[src/rtl/axi_wr_arbiter.sv]
// Two-master AXI3 write-path arbiter: one whole transaction (AW, W beats, B) owns the
// slave port at a time, round-robin between masters, with a sticky burst-length check.

module axi_wr_arbiter_port #(
    parameter int ID_W = 4
) (
    input  logic            sel_i,
    input  logic            aw_en_i,
    input  logic            w_en_i,
    input  logic            b_en_i,
    input  logic            s_awready_i,
    input  logic            s_wready_i,
    input  logic            s_bvalid_i,
    input  logic [ID_W-1:0] s_bid_i,
    input  logic [1:0]      s_bresp_i,
    output logic            m_awready_o,
    output logic            m_wready_o,
    output logic            m_bvalid_o,
    output logic [ID_W-1:0] m_bid_o,
    output logic [1:0]      m_bresp_o
);
    logic b_sel;

    // Everything toward a master is gated by ownership and by the channel's active phase.
    assign b_sel       = sel_i & b_en_i;
    assign m_awready_o = sel_i & aw_en_i & s_awready_i;
    assign m_wready_o  = sel_i & w_en_i & s_wready_i;
    assign m_bvalid_o  = b_sel & s_bvalid_i;
    assign m_bid_o     = b_sel ? s_bid_i : '0;
    assign m_bresp_o   = b_sel ? s_bresp_i : '0;
endmodule

module axi_wr_arbiter #(
    parameter int ID_W   = 4,
    parameter int ADDR_W = 32,
    parameter int DATA_W = 32
) (
    input  logic                     clk,
    input  logic                     resetn,
    input  logic [1:0]               M_AWVALID,
    output logic [1:0]               M_AWREADY,
    input  logic [1:0][ID_W-1:0]     M_AWID,
    input  logic [1:0][ADDR_W-1:0]   M_AWADDR,
    input  logic [1:0][3:0]          M_AWLEN,
    input  logic [1:0][2:0]          M_AWSIZE,
    input  logic [1:0][1:0]          M_AWBURST,
    input  logic [1:0]               M_WVALID,
    output logic [1:0]               M_WREADY,
    input  logic [1:0][ID_W-1:0]     M_WID,
    input  logic [1:0][DATA_W-1:0]   M_WDATA,
    input  logic [1:0][DATA_W/8-1:0] M_WSTRB,
    input  logic [1:0]               M_WLAST,
    output logic [1:0]               M_BVALID,
    input  logic [1:0]               M_BREADY,
    output logic [1:0][ID_W-1:0]     M_BID,
    output logic [1:0][1:0]          M_BRESP,
    output logic                     S_AWVALID,
    input  logic                     S_AWREADY,
    output logic [ID_W-1:0]          S_AWID,
    output logic [ADDR_W-1:0]        S_AWADDR,
    output logic [3:0]               S_AWLEN,
    output logic [2:0]               S_AWSIZE,
    output logic [1:0]               S_AWBURST,
    output logic                     S_WVALID,
    input  logic                     S_WREADY,
    output logic [ID_W-1:0]          S_WID,
    output logic [DATA_W-1:0]        S_WDATA,
    output logic [DATA_W/8-1:0]      S_WSTRB,
    output logic                     S_WLAST,
    input  logic                     S_BVALID,
    output logic                     S_BREADY,
    input  logic [ID_W-1:0]          S_BID,
    input  logic [1:0]               S_BRESP,
    output logic [1:0]               GRANT,
    output logic                     LEN_ERR
);
    localparam int NUM_M = 2;

    typedef enum logic [1:0] {IDLE, ADDR, DATA, RESP} state_e;

    state_e     state_q, state_d;
    logic       g_q, g_d;
    logic       prio_q, prio_d;
    logic       len_err_q, len_err_d;
    logic [3:0] len_q, len_d;
    logic [3:0] cnt_q, cnt_d;

    logic       aw_act, w_act, b_act;
    logic       aw_hs, w_hs, b_hs;
    logic [1:0] sel;

    assign aw_act = (state_q == ADDR);
    assign w_act  = (state_q == DATA);
    assign b_act  = (state_q == RESP);
    assign sel    = g_q ? 2'b10 : 2'b01;

    assign aw_hs = aw_act & M_AWVALID[g_q] & S_AWREADY;
    assign w_hs  = w_act & M_WVALID[g_q] & S_WREADY;
    assign b_hs  = b_act & S_BVALID & M_BREADY[g_q];

    always_ff @(posedge clk or negedge resetn) begin
        if (!resetn) begin
            state_q   <= IDLE;
            g_q       <= 1'b0;
            prio_q    <= 1'b0;
            len_err_q <= 1'b0;
            len_q     <= '0;
            cnt_q     <= '0;
        end else begin
            state_q   <= state_d;
            g_q       <= g_d;
            prio_q    <= prio_d;
            len_err_q <= len_err_d;
            len_q     <= len_d;
            cnt_q     <= cnt_d;
        end
    end

    always_comb begin
        state_d   = state_q;
        g_d       = g_q;
        prio_d    = prio_q;
        len_err_d = len_err_q;
        len_d     = len_q;
        cnt_d     = cnt_q;
        case (state_q)
            IDLE: begin
                if (|M_AWVALID) begin
                    g_d     = (&M_AWVALID) ? prio_q : M_AWVALID[1];
                    state_d = ADDR;
                end
            end
            ADDR: begin
                if (aw_hs) begin
                    len_d   = M_AWLEN[g_q];
                    cnt_d   = '0;
                    state_d = DATA;
                end
            end
            DATA: begin
                if (w_hs) begin
                    if (cnt_q != 4'hF) cnt_d = cnt_q + 4'd1;
                    // Early WLAST or a missing WLAST on the final beat are both flagged;
                    // only WLAST ever ends the data phase so the slave sees a closed burst.
                    if (M_WLAST[g_q]) begin
                        if (cnt_q != len_q) len_err_d = 1'b1;
                        state_d = RESP;
                    end else if (cnt_q == len_q) begin
                        len_err_d = 1'b1;
                    end
                end
            end
            RESP: begin
                if (b_hs) begin
                    prio_d  = ~g_q;
                    state_d = IDLE;
                end
            end
            default: state_d = IDLE;
        endcase
    end

    assign S_AWVALID = aw_act & M_AWVALID[g_q];
    assign S_AWID    = aw_act ? M_AWID[g_q]    : '0;
    assign S_AWADDR  = aw_act ? M_AWADDR[g_q]  : '0;
    assign S_AWLEN   = aw_act ? M_AWLEN[g_q]   : '0;
    assign S_AWSIZE  = aw_act ? M_AWSIZE[g_q]  : '0;
    assign S_AWBURST = aw_act ? M_AWBURST[g_q] : '0;

    assign S_WVALID  = w_act & M_WVALID[g_q];
    assign S_WID     = w_act ? M_WID[g_q]   : '0;
    assign S_WDATA   = w_act ? M_WDATA[g_q] : '0;
    assign S_WSTRB   = w_act ? M_WSTRB[g_q] : '0;
    assign S_WLAST   = w_act & M_WLAST[g_q];

    assign S_BREADY  = b_act & M_BREADY[g_q];

    assign GRANT   = (state_q == IDLE) ? 2'b00 : sel;
    assign LEN_ERR = len_err_q;

    for (genvar i = 0; i < NUM_M; i++) begin : g_port
        axi_wr_arbiter_port #(.ID_W(ID_W)) u_port (
            .sel_i       (sel[i]),
            .aw_en_i     (aw_act),
            .w_en_i      (w_act),
            .b_en_i      (b_act),
            .s_awready_i (S_AWREADY),
            .s_wready_i  (S_WREADY),
            .s_bvalid_i  (S_BVALID),
            .s_bid_i     (S_BID),
            .s_bresp_i   (S_BRESP),
            .m_awready_o (M_AWREADY[i]),
            .m_wready_o  (M_WREADY[i]),
            .m_bvalid_o  (M_BVALID[i]),
            .m_bid_o     (M_BID[i]),
            .m_bresp_o   (M_BRESP[i])
        );
    end
endmodule

[config.mk]
export PLATFORM = asap7
export DESIGN_NAME = axi_wr_arbiter
export DESIGN_NICKNAME = d
export VERILOG_FILES = /design/src/rtl/axi_wr_arbiter.sv
export SDC_FILE = /design/constraint.sdc
export NUM_CORES = 1
export LEC_CHECK = 0
export ABC_CLOCK_PERIOD_IN_PS = 365
export BUFFER_PORTS_ARGS = -buffer_cell BUFx2_ASAP7_75t_R
export CORE_MARGIN = 2
export CORE_UTILIZATION = 39
export CORNER = TC
export CTS_BUF_LIST = BUFx8_ASAP7_75t_R BUFx16f_ASAP7_75t_R
export DETAILED_ROUTE_END_ITERATION = 8
export PLACE_DENSITY = 0.86
export SLEW_MARGIN = 20
export SYNTH_ARGS = -nofsm -noshare
export SYNTH_HDL_FRONTEND = slang
export SYNTH_SLANG_ARGS = --single-unit
[constraint.sdc]
# times in ps, capacitances in fF
create_clock -name clk -period 365 [get_ports clk]
set_clock_uncertainty 20 [all_clocks]
set_input_delay 18.25 -clock clk [delete_from_list [all_inputs] [get_ports clk]]
set_output_delay 18.25 -clock clk [all_outputs]
set_load 1 [all_outputs]
==> Word-level counts from Yosys, hierarchy flattened <==
Index checks and enable logic that the tools add are counted.
{ "op_classes": {"add_sub_neg": 1, "n_lt_le_gt_ge": 1, "n_eq_ne": 13, "muxes": 52, "n_bitwise": 21, "reduce_logical": 11} }
{ "op_table": {"columns": ["cell", "n"], "rows": [
  ["$mux W32", 6],
  ["$mux W4", 17],
  ["$mux W2", 12],
  ["$and A1 B1 Y1", 20],
  ["$mux W1", 12],
  ["$ne A2 B2 Y1 const B", 5],
  ["$mux W3", 3],
  ["$pmux W2 S4", 1],
  ["$pmux W4 S2", 1],
  ["$reduce_and A2 Y1", 4],
  ["$reduce_and A4 Y1", 2],
  ["$reduce_and A5 Y1", 1],
  ["$add A4 B1 Y4 const B", 1],
  ["$eq A2 B2 Y1 const B", 2],
  ["$eq A4 B4 Y1", 1],
  ["$ne A2 B1 Y1 const B", 2],
  ["$ne A4 B4 Y1", 1],
  ["$ne A4 B4 Y1 const B", 1],
  ["$reduce_bool A2 Y1", 2],
  ["$eq A2 B1 Y1 const B", 1],
  ["$logic_not A2 Y1", 1],
  ["$lt A1 B2 Y1 const B", 1],
  ["$reduce_or A2 Y1", 1],
  ["$not A1 Y1", 1]
]} }
{ "totals": {"regBits": 13, "inputBits": 189, "output_inout_bits": 110, "wordCells": 105} }

==> Depth between registers and ports, before layout <==
Gate-level depths: netlist of run 1.
{ "depth": {"word_depth": 6, "mapped_depth": 7, "mapped_depth_nobuf": 5} }

==> By module <==
A second synthesis of run 1 with hierarchy kept.
{ "unflattened": {"hier_cells": 391, "hier_area_um2": 39.643} }
{ "modules_own_cells": {"columns": ["module", "instances", "cells_per_inst", "area_each_um2", "seq_area_each_um2"], "rows": [
  ["axi_wr_arbiter", 1, 371, 36.902, 4.928],
  ["axi_wr_arbiter_port", 2, 10, 1.371, 0.000]
]} }

==> Worst setup path after synthesis of run 1 <==
No wires, ideal clock.
{ "synth_path": {"path_kind": "register to register", "start": "register g_q", "end": "register state_q[0]", "setup_time_ps": 21.8, "t_arrival_ps": 224.2, "required_ps": 323.2, "slack_ps": 99.0, "path_stages_with_launch": 7, "path_buffers": 2, "period_less_slack_ps": 266.0, "cell_sequence": "DFFASRHQNx1 -> BUFx6f -> AND2x2 -> AO21x2 -> NAND3x2 -> BUFx6f -> AND4x2"} }
{ "synth_between": {"elab_chain_cells": 6, "elab_cells_between_ends": 18, "classes_between": "4 x eq/ne; 8 x mux; 5 x bitwise; 1 x reduce/logical"} }
{ "synth_lines": {"columns": ["item", "line_no", "rtl"], "rows": [
  ["start, declared", "82", "logic g_q, g_d;"],
  ["start signal, assigned", "111", "g_q <= g_d;"],
  ["$mux W1 (on tied branches) (2 in a row)", "98, 97", null],
  ["$and A1 B1 Y1 (on tied branches) (2 in a row)", "98, 97", null],
  ["$ne A2 B2 Y1 (no source line) / $ne A2 B1 Y1 (equally long branches)", null, null],
  ["$reduce_and A5 Y1 (no source line) *", null, null],
  ["end signal, assigned", "110", "state_q <= state_d;"],
  ["end, declared", "81", "state_e state_q, state_d;"]
]} }
Every way passes the cells marked *; elsewhere a longest branch is shown, timed or not. The select of a mux whose other input is x is not followed.
A chain may end at the register's enable or synchronous reset.

==> Worst setup path in the final report of run 1 <==
{ "layout_path": {"start": "register state_q[0]", "end": "output port S_AWLEN[0]"} }
{ "layout_between": {"elab_chain_cells": 2} }
{ "layout_lines": {"columns": ["item", "line_no", "rtl"], "rows": [
  ["$eq A2 B1 Y1", "92", "assign aw_act = (state_q == ADDR);"],
  ["$mux W4", "166", "assign S_AWLEN = aw_act ? M_AWLEN[g_q] : '0;"],
  ["end, declared", "61", "output logic [3:0] S_AWLEN,"]
]} }
Every way passes these cells.

==> PnR_summary.wiki, run 1 <==
{| class="wikitable"
! Metric !! Value
|-
| Switching part of the total power || about two fifths
|-
| Clock Tree Root || BUFx8_ASAP7_75t_R
|-
| Via count of the routed design || around 4,600
|-
| Seq pwr share || approximately 10%
|-
| Share of total power in the clock network || around 4.9%
|-
| Global routing usage summed across all routing layers || between 10% and 20%
|-
| Required time at the worst-slack endpoint || between 300 and 400 ps
|-
| Portion of the post-synthesis area used by sequential elements || 12.75%
|-
| Buffering stage count on the worst path with inverters included || 3
|-
| Achievable frequency || slightly below 3000 MHz
|-
| Critical path startpoint category || register
|-
| Post-synthesis xor/xnor area fraction || 2.074%
|-
| Mapped cell area || 38.67 µm²
|-
| Clock latency of the later-clocked register in the worst-skew pair || 43 ps
|-
| Crit. End Element || primary output
|-
| Final worst-path setup slack || 22.13 ps
|-
| Height of the die || 13.96 µm
|-
| Drt via density || slightly above 6
|-
| Worst setup startpoint || state_q[0]
|-
| DRT iter0 DRCs || 97
|-
| Placeable core region || around 96 µm²
|-
| Global route overflow || 0
|-
| Detailed Place HPWL || 1.570 mm
|-
| Detailed-routed wire length on M3 || 633 µm
|-
| Slowest stage cell, crit path || DFFASRHQNx1_ASAP7_75t_R
|-
| Largest buffer count on any clock path || 2
|-
| CP delay by family, top || buffers and inverters
|-
| Global placement routability congestion || 0.6029
|-
| Reg-to-reg startpoint || g_q
|-
| Synth warn || 1
|-
| Sum of M4 wire segment lengths after detailed routing || 374 µm
|-
| Worst-path fanout max || 30
|-
| Final total negative setup slack || 0 ps
|-
| Post-Syn Instances || slightly below 400
|-
| Worst path arrival time || slightly above 300 ps
|-
| Number of sinks handled by clock tree synthesis || 13
|-
| Ratio of cells with drive above 1 in the final layout || about three quarters
|-
| Internal Power || 519.6 µW
|-
| Violations in the final reports || negative hold slack
|-
| Setup violation total in the final timing report || 0
|-
| Std-Cell Rows || 36
|-
| Clock slew seen by the registers of the worst setup and hold paths || between 10 and 15 ps
|-
| Overall power after layout || 880.8 µW
|-
| Net load switching power || ~360 µW
|-
| Cell repeated most along the worst path || AND2x2_ASAP7_75t_R
|-
| Wire length of the first global-routing pass || 2.610 mm
|-
| Hold slack final || -0.3072 ps
|-
| Crit path kind || reg -> out
|-
| Reg2reg path depth || 6
|-
| Peak supply drop || 5.375 mV
|-
| Share of synthesized cell area in full adder, half adder and majority cells || 0%
|-
| Endpoints failing hold || 1
|-
| Delay of the slowest critical-path stage || approximately 74 ps
|-
| Largest net degree at the start of global routing || 65
|-
| CP Cell Sequence || INVx1, AND2x2, BUFx6f, AND2x2, BUFx2
|-
| Outcome || finished, violations left
|-
| # nets final || roughly 870
|-
| P&R area growth vs syn || 59.50%
|-
| Width of the die || around 14 µm
|-
| Number of H-tree levels || 1
|-
| Synthesized-area fraction occupied by and/or/nand/nor cells || roughly half
|-
| R2R setup slack || around 24 ps
|-
| Ports placed on the boundary || about 300
|-
| Share of the clock period used by the worst path || a little over nine tenths
|-
| Inserted Clock Buffers || 3
|-
| Post-synthesis sequential element count || 13
|-
| Post-layout min period || between 300 and 400 ps
|-
| Standby leakage power || slightly below 0.06 µW
|-
| Capturing point of the worst reg2reg path || state_q[0]
|-
| N_diodes || 0
|-
| Slew at the pin closest to its max-slew limit || roughly 160 ps
|-
| Hold Crit Class || in -> reg
|-
| Final standard cell area without fillers || 61.67 µm²
|-
| End point of the critical path || S_AWLEN[0]
|-
| Area after detailed placement || roughly 61 µm²
|-
| Logic pwr share || 85.3%
|-
| Length of the first detailed-routing pass in iterations || 4
|-
| Unique cell type count in the Yosys netlist || 28
|-
| Wire length on M2 || roughly 480 µm
|-
| Number of buffers added on ports || between 200 and 300
|-
| TritonCTS clock tree || built
|-
| Vias in the first global route || about 4,700
|-
| Area of the die || around 200 µm²
|-
| Number of nets still failing antenna checks after routing || 0
|-
| Per-cell routed wire length || roughly 2.3 µm
|-
| Normalized max-slew margin || between 40% and 50%
|-
| Syn_area_per_cell || 0.09764 µm²
|-
| Max-cap viol count || 0
|-
| Main combinational cell family by area after synthesis || simple AND/OR/NAND/NOR gates
|-
| Stages on the worst setup path || 5
|-
| Pwr Density || approximately 14,000 mW/mm²
|-
| Post-place setup slack || 55.00 ps
|-
| Finished Core Util || about 64%
|-
| Final WL || around 1.8 mm
|-
| Post-synthesis compound-gate area fraction || approximately 25%
|-
| Unrepaired setup endpoints after global routing || no
|-
| Count of final max-slew check failures || 0
|-
| Initial Utilization || 40.25%
|-
| DRC violations left || 0
|}
## synthesized netlist by cell type
library cell / number / area [µm²]
AO221x1_ASAP7_75t_R: 2 / 0.2916
INVx1_ASAP7_75t_R: 8 / 0.3499
OAI21x1_ASAP7_75t_R: 1 / 0.1166
NOR2x1_ASAP7_75t_R: 3 / 0.2624
AO22x1_ASAP7_75t_R: 1 / 0.1312
AOI21x1_ASAP7_75t_R: 1 / 0.1166
AND3x1_ASAP7_75t_R: 24 / 2.100
OR3x1_ASAP7_75t_R: 2 / 0.1750
BUFx2_ASAP7_75t_R: 37 / 2.697
NAND3x2_ASAP7_75t_R: 1 / 0.2916
OR2x2_ASAP7_75t_R: 1 / 0.08748
XOR2x2_ASAP7_75t_R: 4 / 0.6415
AO21x2_ASAP7_75t_R: 1 / 0.1021
NAND3x1_ASAP7_75t_R: 1 / 0.1604
AO21x1_ASAP7_75t_R: 92 / 8.048
XNOR2x2_ASAP7_75t_R: 1 / 0.1604
AND2x2_ASAP7_75t_R: 183 / 16.01
OAI22x1_ASAP7_75t_R: 1 / 0.1458
AND4x2_ASAP7_75t_R: 1 / 0.1166
BUFx3_ASAP7_75t_R: 1 / 0.08748
OA211x2_ASAP7_75t_R: 1 / 0.1166
BUFx6f_ASAP7_75t_R: 2 / 0.2916
INVx2_ASAP7_75t_R: 1 / 0.05832
NAND2x1_ASAP7_75t_R: 6 / 0.5249
DFFASRHQNx1_ASAP7_75t_R: 13 / 4.928
OA21x2_ASAP7_75t_R: 5 / 0.5103
OR4x1_ASAP7_75t_R: 1 / 0.1021
TIEHIx1_ASAP7_75t_R: 1 / 0.04374
## power by group through the flow
stage / combinational (µW) / clock [µW] / sequential [µW]
3_3_place_gp: 744 / 0 / 86.7
4_1_cts: 758 / 43.4 / 86.7
5_1_grt: 792 / 45.6 / 88.1
6_report: 751 / 43.2 / 86.4
2_1_floorplan: 580 / 0 / 81.9
3_5_place_dp: 754 / 0 / 87.3
## cell families (layout without fill, tap and decap cells)
logic type      Yosys count  count (layout)
compound gates          105             105
simple gates            223             223
xor+xnor                  5               5
buf+inv                  49             325
other cells               1              13
flops                    13              13
## per-stage QoR
| step | instances | hold WS [ps] |
|---|---|---|
| CTS | 757 | 0.2643 |
| global route | 756 | 0.8176 |
| finish | 756 | -0.3072 |
| global placement | 745 | 4.315 |
| detailed placement | 745 | 4.829 |
| floorplan | 408 | -22.91 |
## what timing repair did
item,in CTS,in global routing
setup endpoints to repair,0,42
hold buffers,8,0
resized for setup,0,0
setup buffers,0,0
endpoints found under the hold margin,17,0
## sequential cells by signal, summed over array words and instances (netlist names)
register	flops
cnt_q	4
LEN_ERR	1
len_q	4
g_q	1
state_q	2
prio_q	1
## per-layer routing
metal,GRT usage [%],vias to the layer above,share of wire [%]
M2,16.35,2171,27
M7,0,-,0
M4,10.69,167,21
M1,-,1843,-
M6,0.7827,6,0.79
M5,9.125,6,15
M3,16.74,450,36
## area by class of cell
| class | count | area, µm² |
|---|---|---|
| clock buffer | 3 | 0.5249 |
| sequential | 13 | 4.928 |
| fill | 557 | 34.38 |
| multi-input combinational | 333 | 30.21 |
| clock inverter | 1 | 0.04374 |
| tie | 13 | 0.5686 |
| timing repair buffer | 312 | 22.89 |
| tap | 72 | 2.100 |
| inverter | 9 | 0.4082 |
## how the worst min path moves through the flow
stage                     slack (ps)  startpoint  cells after the start  endpoint
after global placement             4      resetn                      1  cnt_q[1]
after CTS                        0.3  M_AWLEN[7]                      3  len_q[3]
after floorplan                  -23      resetn                      0   LEN_ERR
final                           -0.3  M_AWLEN[7]                      3  len_q[3]
after global routing             0.8  M_AWLEN[7]                      3  len_q[3]
after detailed placement           5      resetn                      1   LEN_ERR
## layout by cell type (no fill, tap or decap), drive strengths merged
| cell type | n |
|---|---|
| BUF | 315 |
| AND2 | 183 |
| AO21 | 93 |
| AND3 | 24 |
| DFFASRHQN | 13 |
| TIEHI | 13 |
| INV | 10 |
| NAND2 | 6 |
| OA21 | 5 |
| XOR2 | 4 |
| NOR2 | 3 |
| OR3 | 2 |
| AO221 | 2 |
| NAND3 | 2 |
| OR4 | 1 |
| XNOR2 | 1 |
| AO22 | 1 |
| OR2 | 1 |
| AOI21 | 1 |
| OA211 | 1 |
| AND4 | 1 |
| OAI21 | 1 |
| OAI22 | 1 |
## worst register-to-register path: stages, from the launching register on
cell and delay, ps:
DFFASRHQNx1_ASAP7_75t_R 66, BUFx3_ASAP7_75t_R 69, AND2x2_ASAP7_75t_R 46, AO21x1_ASAP7_75t_R 18
AND3x1_ASAP7_75t_R 44, AO21x1_ASAP7_75t_R 27, AND4x2_ASAP7_75t_R 35
(Power assumes the default switching activity.)
==> run 2: changes to the inputs <==
--- a/config.mk
+++ b/config.mk
@@ -5,14 +5,16 @@
 export SDC_FILE = /design/constraint.sdc
 export NUM_CORES = 1
 export LEC_CHECK = 0
+export ABC_AREA = 1
 export ABC_CLOCK_PERIOD_IN_PS = 365
 export BUFFER_PORTS_ARGS = -buffer_cell BUFx2_ASAP7_75t_R
 export CORE_MARGIN = 2
-export CORE_UTILIZATION = 39
+export CORE_UTILIZATION = 38
 export CORNER = TC
 export CTS_BUF_LIST = BUFx8_ASAP7_75t_R BUFx16f_ASAP7_75t_R
 export DETAILED_ROUTE_END_ITERATION = 8
-export PLACE_DENSITY = 0.86
+export GPL_ROUTABILITY_DRIVEN = 0
+export PLACE_DENSITY = 0.87
 export SLEW_MARGIN = 20
 export SYNTH_ARGS = -nofsm -noshare
 export SYNTH_HDL_FRONTEND = slang
==> PnR_summary.wiki, run 2 <==
{| class="wikitable"
! Metric !! Value
|-
| Global route overflow || 0
|-
| Sum of M4 wire segment lengths after detailed routing || about 400 µm
|-
| DRT iter0 DRCs || roughly 60
|-
| Per-cell routed wire length || about 2.8 µm
|-
| Drt via density || 6.559
|-
| # nets final || between 800 and 900
|-
| Main combinational cell family by area after synthesis || compound AO/OA/AOI/OAI gates
|-
| Clock latency of the later-clocked register in the worst-skew pair || 43 ps
|-
| Width of the die || ~14 µm
|-
| Normalized max-slew margin || between 60 and 70%
|-
| Share of the clock period used by the worst path || between 90 and 100%
|-
| Largest net degree at the start of global routing || 42
|-
| Unrepaired setup endpoints after global routing || no
|-
| Cells taking the most area after synthesis || AO22x2_ASAP7_75t_R, DFFASRHQNx1_ASAP7_75t_R, NOR2x1_ASAP7_75t_R
|-
| Post-synthesis compound-gate area fraction || about 46%
|-
| N_diodes || 0
|-
| Post-Syn Instances || slightly below 300
|-
| Slew at the pin closest to its max-slew limit || ~97 ps
|-
| Hold Crit Class || in -> reg
|-
| Placeable core region || 87.25 µm²
|-
| M2 usage || 20.00%
|-
| Required time at the worst-slack endpoint || around 330 ps
|-
| TritonCTS clock tree || built
|-
| Area after detailed placement || 56.85 µm²
|-
| Global routing usage summed across all routing layers || 11.37%
|-
| Clock slew seen by the registers of the worst setup and hold paths || between 10 and 15 ps
|-
| Setup violation total in the final timing report || 0
|-
| Library cell with the largest summed area after synthesis || AO22x2_ASAP7_75t_R
|-
| Clock Tree Root || BUFx8_ASAP7_75t_R
|-
| Wire length of the first global-routing pass || about 2.6 mm
|-
| Detailed Place HPWL || 1.652 mm
|-
| Worst-path fanout max || 21
|-
| Syn_area_per_cell || 0.1202 µm²
|-
| Mapped cell area || ~35 µm²
|-
| Initial Utilization || around 40%
|-
| Post-synthesis xor/xnor area fraction || under 10%
|-
| Post-synthesis sequential element count || 13
|-
| DRC violations left || 0
|-
| Area of the die || approximately 180 µm²
|-
| Detailed-routed wire length on M3 || roughly 740 µm
|-
| Achievable frequency || just under 3000 MHz
|-
| GR Util M4 || between 10% and 20%
|-
| Registers with the highest flip-flop counts || cnt_q (4), len_q (4), state_q (2)
|-
| Final total negative setup slack || 0 ps
|-
| Pwr Density || between 10,000 and 15,000 mW/mm²
|-
| Ratio of cells with drive above 1 in the final layout || 73.25%
|-
| Length of the first detailed-routing pass in iterations || 3
|-
| Number of buffers added on ports || between 200 and 300
|-
| Library cell with the highest instance count after synthesis || AO22x2_ASAP7_75t_R
|-
| Post-layout min period || roughly 340 ps
|-
| Critical path startpoint category || register
|-
| Synth warn || 1
|-
| Unique cell type count in the Yosys netlist || 25
|-
| Synthesized-area fraction occupied by and/or/nand/nor cells || 25.69%
|-
| Share of synthesized cell area in full adder, half adder and majority cells || 0%
|-
| Finished Core Util || approximately 69%
|-
| Synth cell count leaders || AO22x2_ASAP7_75t_R, NOR2x1_ASAP7_75t_R, INVx1_ASAP7_75t_R
|-
| Number of sinks handled by clock tree synthesis || 13
|-
| Number of H-tree levels || 1
|-
| P&R area growth vs syn || 73.00%
|-
| Endpoints failing hold || 0
|-
| Crit. End Element || primary output
|-
| Standby leakage power || roughly 0.054 µW
|-
| Number of nets still failing antenna checks after routing || 0
|-
| Dominant synthesized flop cell || DFFASRHQNx1_ASAP7_75t_R
|-
| Count of final max-slew check failures || 0
|-
| Peak supply drop || ~4.3 mV
|-
| Async SR Flop Fraction || between 90% and 100%
|-
| Via count of the routed design || approximately 4,500
|-
| Filler cell count || a little under 500
|-
| Global routing usage on M3 || between 10% and 20%
|-
| Worst path arrival time || 301 ps
|-
| Crit path kind || reg -> out
|-
| Height of the die || 13.56 µm
|-
| Ports placed on the boundary || between 200 and 300
|-
| Most crowded layer after global routing || M2
|-
| Final WL || 1.900 mm
|-
| Max-cap viol count || 0
|-
| Fraction of synthesized cell area taken by the top area cell type || around 33%
|-
| Most common cell after layout, fill and taps aside || BUFx2_ASAP7_75t_R
|-
| Std-Cell Rows || 34
|-
| Outcome || complete, no violations
|-
| Inserted Clock Buffers || 3
|-
| Largest buffer count on any clock path || 2
|-
| Final standard cell area without fillers || between 60 and 70 µm²
|-
| Wire length on M2 || between 500 and 600 µm
|-
| Leading cell types in the layout, fill and taps excluded || BUFx2_ASAP7_75t_R, AO22x2_ASAP7_75t_R, NOR2x1_ASAP7_75t_R, INVx1_ASAP7_75t_R, NAND2x1_ASAP7_75t_R
|-
| Vias in the first global route || between 4,000 and 5,000
|-
| Portion of the post-synthesis area used by sequential elements || 14.19%
|}
-- run 2: changes by cell type after synthesis, moves of 11 or more --
cell,previous run,this run
BUFx2_ASAP7_75t_R,37,11
AND3x1_ASAP7_75t_R,24,6
AND2x2_ASAP7_75t_R,183,8
BUFx3_ASAP7_75t_R,1,12
AO21x1_ASAP7_75t_R,92,7
OAI21x1_ASAP7_75t_R,1,19
INVx1_ASAP7_75t_R,8,27
NAND2x1_ASAP7_75t_R,6,24
AO22x2_ASAP7_75t_R,0,79
NOR2x1_ASAP7_75t_R,3,38
-- run 2: layout make-up --
type                    count  area, µm²  area share, %
repair buffers            334      24.52          40.82
flip-flops and latches     13      4.928          8.202
multi-input cells         217      25.98          43.24
inverters                  32      1.531          2.548
well taps                  68      1.983          3.300
clock inverters             1    0.04374        0.07280
clock buffers               3     0.5249         0.8736
tie cells                  13     0.5686         0.9464
-- run 2: logic make-up (layout without fill, tap and decap cells) --
family,Yosys count,in the layout
other,1,13
AND/OR/NAND/NOR,91,93
AO/OA/AOI/OAI,119,119
flip-flops,13,13
XOR/XNOR,5,5
buffers and inverters,60,370
-- run 2: stage by stage --
step                      total power, µW  std cells  hold slack (ps)  setup slack [ps]
after floorplan                     554.8        301           -22.91             95.51
after global placement              729.4        644            5.024             31.07
after detailed placement            739.3        644            6.125             21.24
after CTS                           818.6        677            4.968             6.096
after global routing                863.5        681            5.856             19.28
final                               827.9        681            4.425             25.55
-- run 2: worst paths after layout --
| path | startpoint | end | slack, ps | cells past startpoint |
|---|---|---|---|---|
| min in group asynchronous | resetn | len_q[2] | 5 | 4 |
| max | state_q[1] | S_WDATA[24] | 26 | 6 |
| max in group asynchronous | resetn | cnt_q[0] | 304 | 4 |
| max reg2reg | g_q | state_q[0] | 57 | 9 |
| min reg2reg | LEN_ERR | LEN_ERR | 35 | 1 |
| min | M_AWVALID[0] | g_q | 4 | 4 |
-- run 2: per-layer routing --
metal  up-vias  part of all wire (%)
M1        1654                     -
M2        2179                    28
M3         482                    39
M4         152                    21
M5           0                    12
M6           0                     0
M7           -                     0
-- run 2: timing repair --
action / CTS / global route
resized for setup: 3 / 0
gates cloned: 2 / 0
hold buffers: 24 / 0
pin swaps: 3 / 0
setup buffers: 3 / 4
endpoints found under the setup margin: 42 / 38
endpoints found under the hold margin: 20 / 0
-- run 2: power by group --
group | switching (µW) | leakage, µW | internal, µW
clock network | 15.3 | 0.000742 | 28.3
logic | 358 | 0.0509 | 346
registers | 18.7 | 0.00218 | 61.6
total | 392 | 0.0538 | 436
-- run 2: critical path: stages (launching register included) --
cell                     delay [ps]
DFFASRHQNx1_ASAP7_75t_R          86
INVx4_ASAP7_75t_R                24
NAND2x2_ASAP7_75t_R              18
BUFx3_ASAP7_75t_R                26
NOR2x2_ASAP7_75t_R               35
AO22x2_ASAP7_75t_R               40
BUFx2_ASAP7_75t_R                22
==> run 3: changes to the inputs <==
--- a/config.mk
+++ b/config.mk
@@ -8,7 +8,7 @@
 export ABC_AREA = 1
 export ABC_CLOCK_PERIOD_IN_PS = 365
 export BUFFER_PORTS_ARGS = -buffer_cell BUFx2_ASAP7_75t_R
-export CORE_MARGIN = 2
+export CORE_MARGIN = 2.5
 export CORE_UTILIZATION = 38
 export CORNER = TC
 export CTS_BUF_LIST = BUFx8_ASAP7_75t_R BUFx16f_ASAP7_75t_R
==> PnR_summary.wiki, run 3 (synthesized netlist as in run 2, its figures left out) <==
{| class="wikitable"
! Metric !! Value
|-
| Achievable frequency || between 2000 and 3000 MHz
|-
| Count of final max-slew check failures || 0
|-
| DRT iter0 DRCs || 31
|-
| Registers with the highest flip-flop counts || cnt_q (4), len_q (4), state_q (2)
|-
| Clock slew seen by the registers of the worst setup and hold paths || approximately 13 ps
|-
| Reg2reg path depth || 9
|-
| Final WL || ~2.1 mm
|-
| Placeable core region || a little under 90 µm²
|-
| Post-layout min period || 350.9 ps
|-
| CP Cell Sequence || BUFx6f, INVx1, BUFx3, NAND2x1, NOR2x1, BUFx2
|-
| Slowest stage cell, crit path || DFFASRHQNx1_ASAP7_75t_R
|-
| Crit. End Element || primary output
|-
| Clock Tree Root || BUFx8_ASAP7_75t_R
|-
| Number of sinks handled by clock tree synthesis || 13
|-
| Number of nets still failing antenna checks after routing || 0
|-
| Wire length of the first global-routing pass || approximately 2.8 mm
|-
| Global route overflow || 0
|-
| Length of the first detailed-routing pass in iterations || 3
|-
| Vias in the first global route || approximately 4,100
|-
| Sum of M4 wire segment lengths after detailed routing || approximately 510 µm
|-
| N_diodes || 0
|-
| Height of the die || approximately 15 µm
|-
| Ratio of cells with drive above 1 in the final layout || between 70% and 80%
|-
| Normalized max-slew margin || approximately three quarters
|-
| Per-cell routed wire length || ~3.1 µm
|-
| Ports placed on the boundary || between 200 and 300
|-
| Via count of the routed design || between 4,000 and 5,000
|-
| Pwr Density || around 14,000 mW/mm²
|-
| Wire length on M2 || roughly 550 µm
|-
| # nets final || 806
|-
| Required time at the worst-slack endpoint || between 300 and 400 ps
|-
| Peak supply drop || ~4.6 mV
|-
| Buffering stage count on the worst path with inverters included || 4
|-
| Final worst-path setup slack || roughly 14 ps
|-
| Setup violation total in the final timing report || 0
|-
| Final total negative setup slack || 0 ps
|-
| Delay of the slowest critical-path stage || just under 60 ps
|-
| Max-cap viol count || 0
|-
| Share of the clock period used by the worst path || 96.13%
|-
| Leading cell types in the layout, fill and taps excluded || BUFx2_ASAP7_75t_R, AO22x2_ASAP7_75t_R, NOR2x1_ASAP7_75t_R, INVx1_ASAP7_75t_R, NAND2x1_ASAP7_75t_R
|-
| Number of buffers added on ports || a little under 300
|-
| Most common cell after layout, fill and taps aside || BUFx2_ASAP7_75t_R
|-
| Largest net degree at the start of global routing || 42
|-
| Largest buffer count on any clock path || 2
|-
| Drt via density || 6.548
|-
| Inserted Clock Buffers || 3
|-
| Worst path arrival time || roughly 310 ps
|-
| Stages on the worst setup path || 6
|-
| P&R area growth vs syn || 75.06%
|-
| Detailed-routed wire length on M3 || between 700 and 800 µm
|-
| Unrepaired setup endpoints after global routing || no
|-
| CP delay by family, top || buffers and inverters
|-
| Hold Crit Class || in -> reg
|-
| DRC violations left || 0
|-
| Critical path startpoint category || register
|-
| Global routing usage summed across all routing layers || a little over a tenth
|-
| Number of cells on the worst hold path || 4
|-
| Width of the die || about 15 µm
|-
| Slew at the pin closest to its max-slew limit || 83.19 ps
|-
| Detailed Place HPWL || 1.819 mm
|-
| Outcome || complete, no violations
|-
| Post-place setup slack || 33.85 ps
|-
| Clock latency of the later-clocked register in the worst-skew pair || between 40 and 50 ps
|-
| Area of the die || ~210 µm²
|-
| Filler cell count || between 400 and 500
|-
| Std-Cell Rows || 34
|-
| Number of H-tree levels || 1
|-
| Endpoints failing hold || 0
|-
| Crit path kind || reg -> out
|-
| Initial Utilization || 39.81%
|-
| Worst-path fanout max || 25
|-
| TritonCTS clock tree || built
|-
| Standby leakage power || approximately 0.055 µW
|}
[run 3: worst paths after layout]
path / from / end / slack (ps)
max: g_q / M_BID[4] / 14
min: S_WREADY / LEN_ERR / 5
max reg2reg: g_q / state_q[1] / 56
min reg2reg: LEN_ERR / LEN_ERR / 36
max in group asynchronous: resetn / cnt_q[2] / 304
min in group asynchronous: resetn / len_q[1] / 5
[run 3: worst register-to-register path, stage by stage, from the launching register on]
cell                     delay (ps)
DFFASRHQNx1_ASAP7_75t_R          60
BUFx6f_ASAP7_75t_R               36
INVx1_ASAP7_75t_R                28
BUFx3_ASAP7_75t_R                46
NAND2x1_ASAP7_75t_R              21
NAND2x1_ASAP7_75t_R              18
AOI21x1_ASAP7_75t_R              13
NOR2x1_ASAP7_75t_R               22
NAND3x1_ASAP7_75t_R              15
NAND2x1_ASAP7_75t_R              13
[run 3: power breakdown]
part | switching (µW) | total [µW] | leakage (µW) | internal, µW
Clock | 15.2 | 43.6 | 0.000742 | 28.3
Combinational | 378 | 733 | 0.0518 | 356
Sequential | 16.1 | 77.7 | 0.00218 | 61.6
Total | 409 | 855 | 0.0547 | 446
[run 3: cell type report]
cell class | count | area (µm²) | area share [%]
Clock inverter | 1 | 0.04374 | 0.07194
Tap cell | 68 | 1.983 | 3.261
Tie cell | 13 | 0.5686 | 0.9353
Multi-Input combinational cell | 221 | 26.56 | 43.69
Clock buffer | 3 | 0.5249 | 0.8633
Timing Repair Buffer | 333 | 24.67 | 40.58
Inverter | 32 | 1.516 | 2.494
Sequential cell | 13 | 4.928 | 8.106
[run 3: what timing repair did]
item	CTS	global route
gates resized for setup	2	6
hold buffers	22	0
cloned	2	4
hold endpoints to repair	20	0
setup buffers	0	8
setup endpoints to repair	42	75
pin swaps	0	5
[run 3: per-layer routing]
layer / vias to the layer above / track usage [%] / part of all wire [%]
M1: 1664 / - / -
M2: 2185 / 17.17 / 26
M3: 477 / 17.74 / 37
M4: 153 / 12.48 / 25
M5: 0 / 6.959 / 12
M6: 0 / 0 / 0
M7: - / 0 / 0
[run 3: stage by stage]
| stage | hold slack (ps) | area (µm²) | instances | utilization [%] | power, µW |
|---|---|---|---|---|---|
| after floorplan | -22.91 | 35.25 | 301 | - | 554.8 |
| after detailed placement | 5.687 | 56.91 | 644 | 65.22 | 745.7 |
| after global placement | 5.086 | 56.91 | 644 | 65.22 | 737.9 |
| after CTS | 4.943 | 59.37 | 672 | 68.05 | 816.3 |
| after global routing | 6.525 | 60.80 | 684 | 69.69 | 892.2 |
| final | 4.854 | 60.80 | 684 | 69.69 | 854.7 |
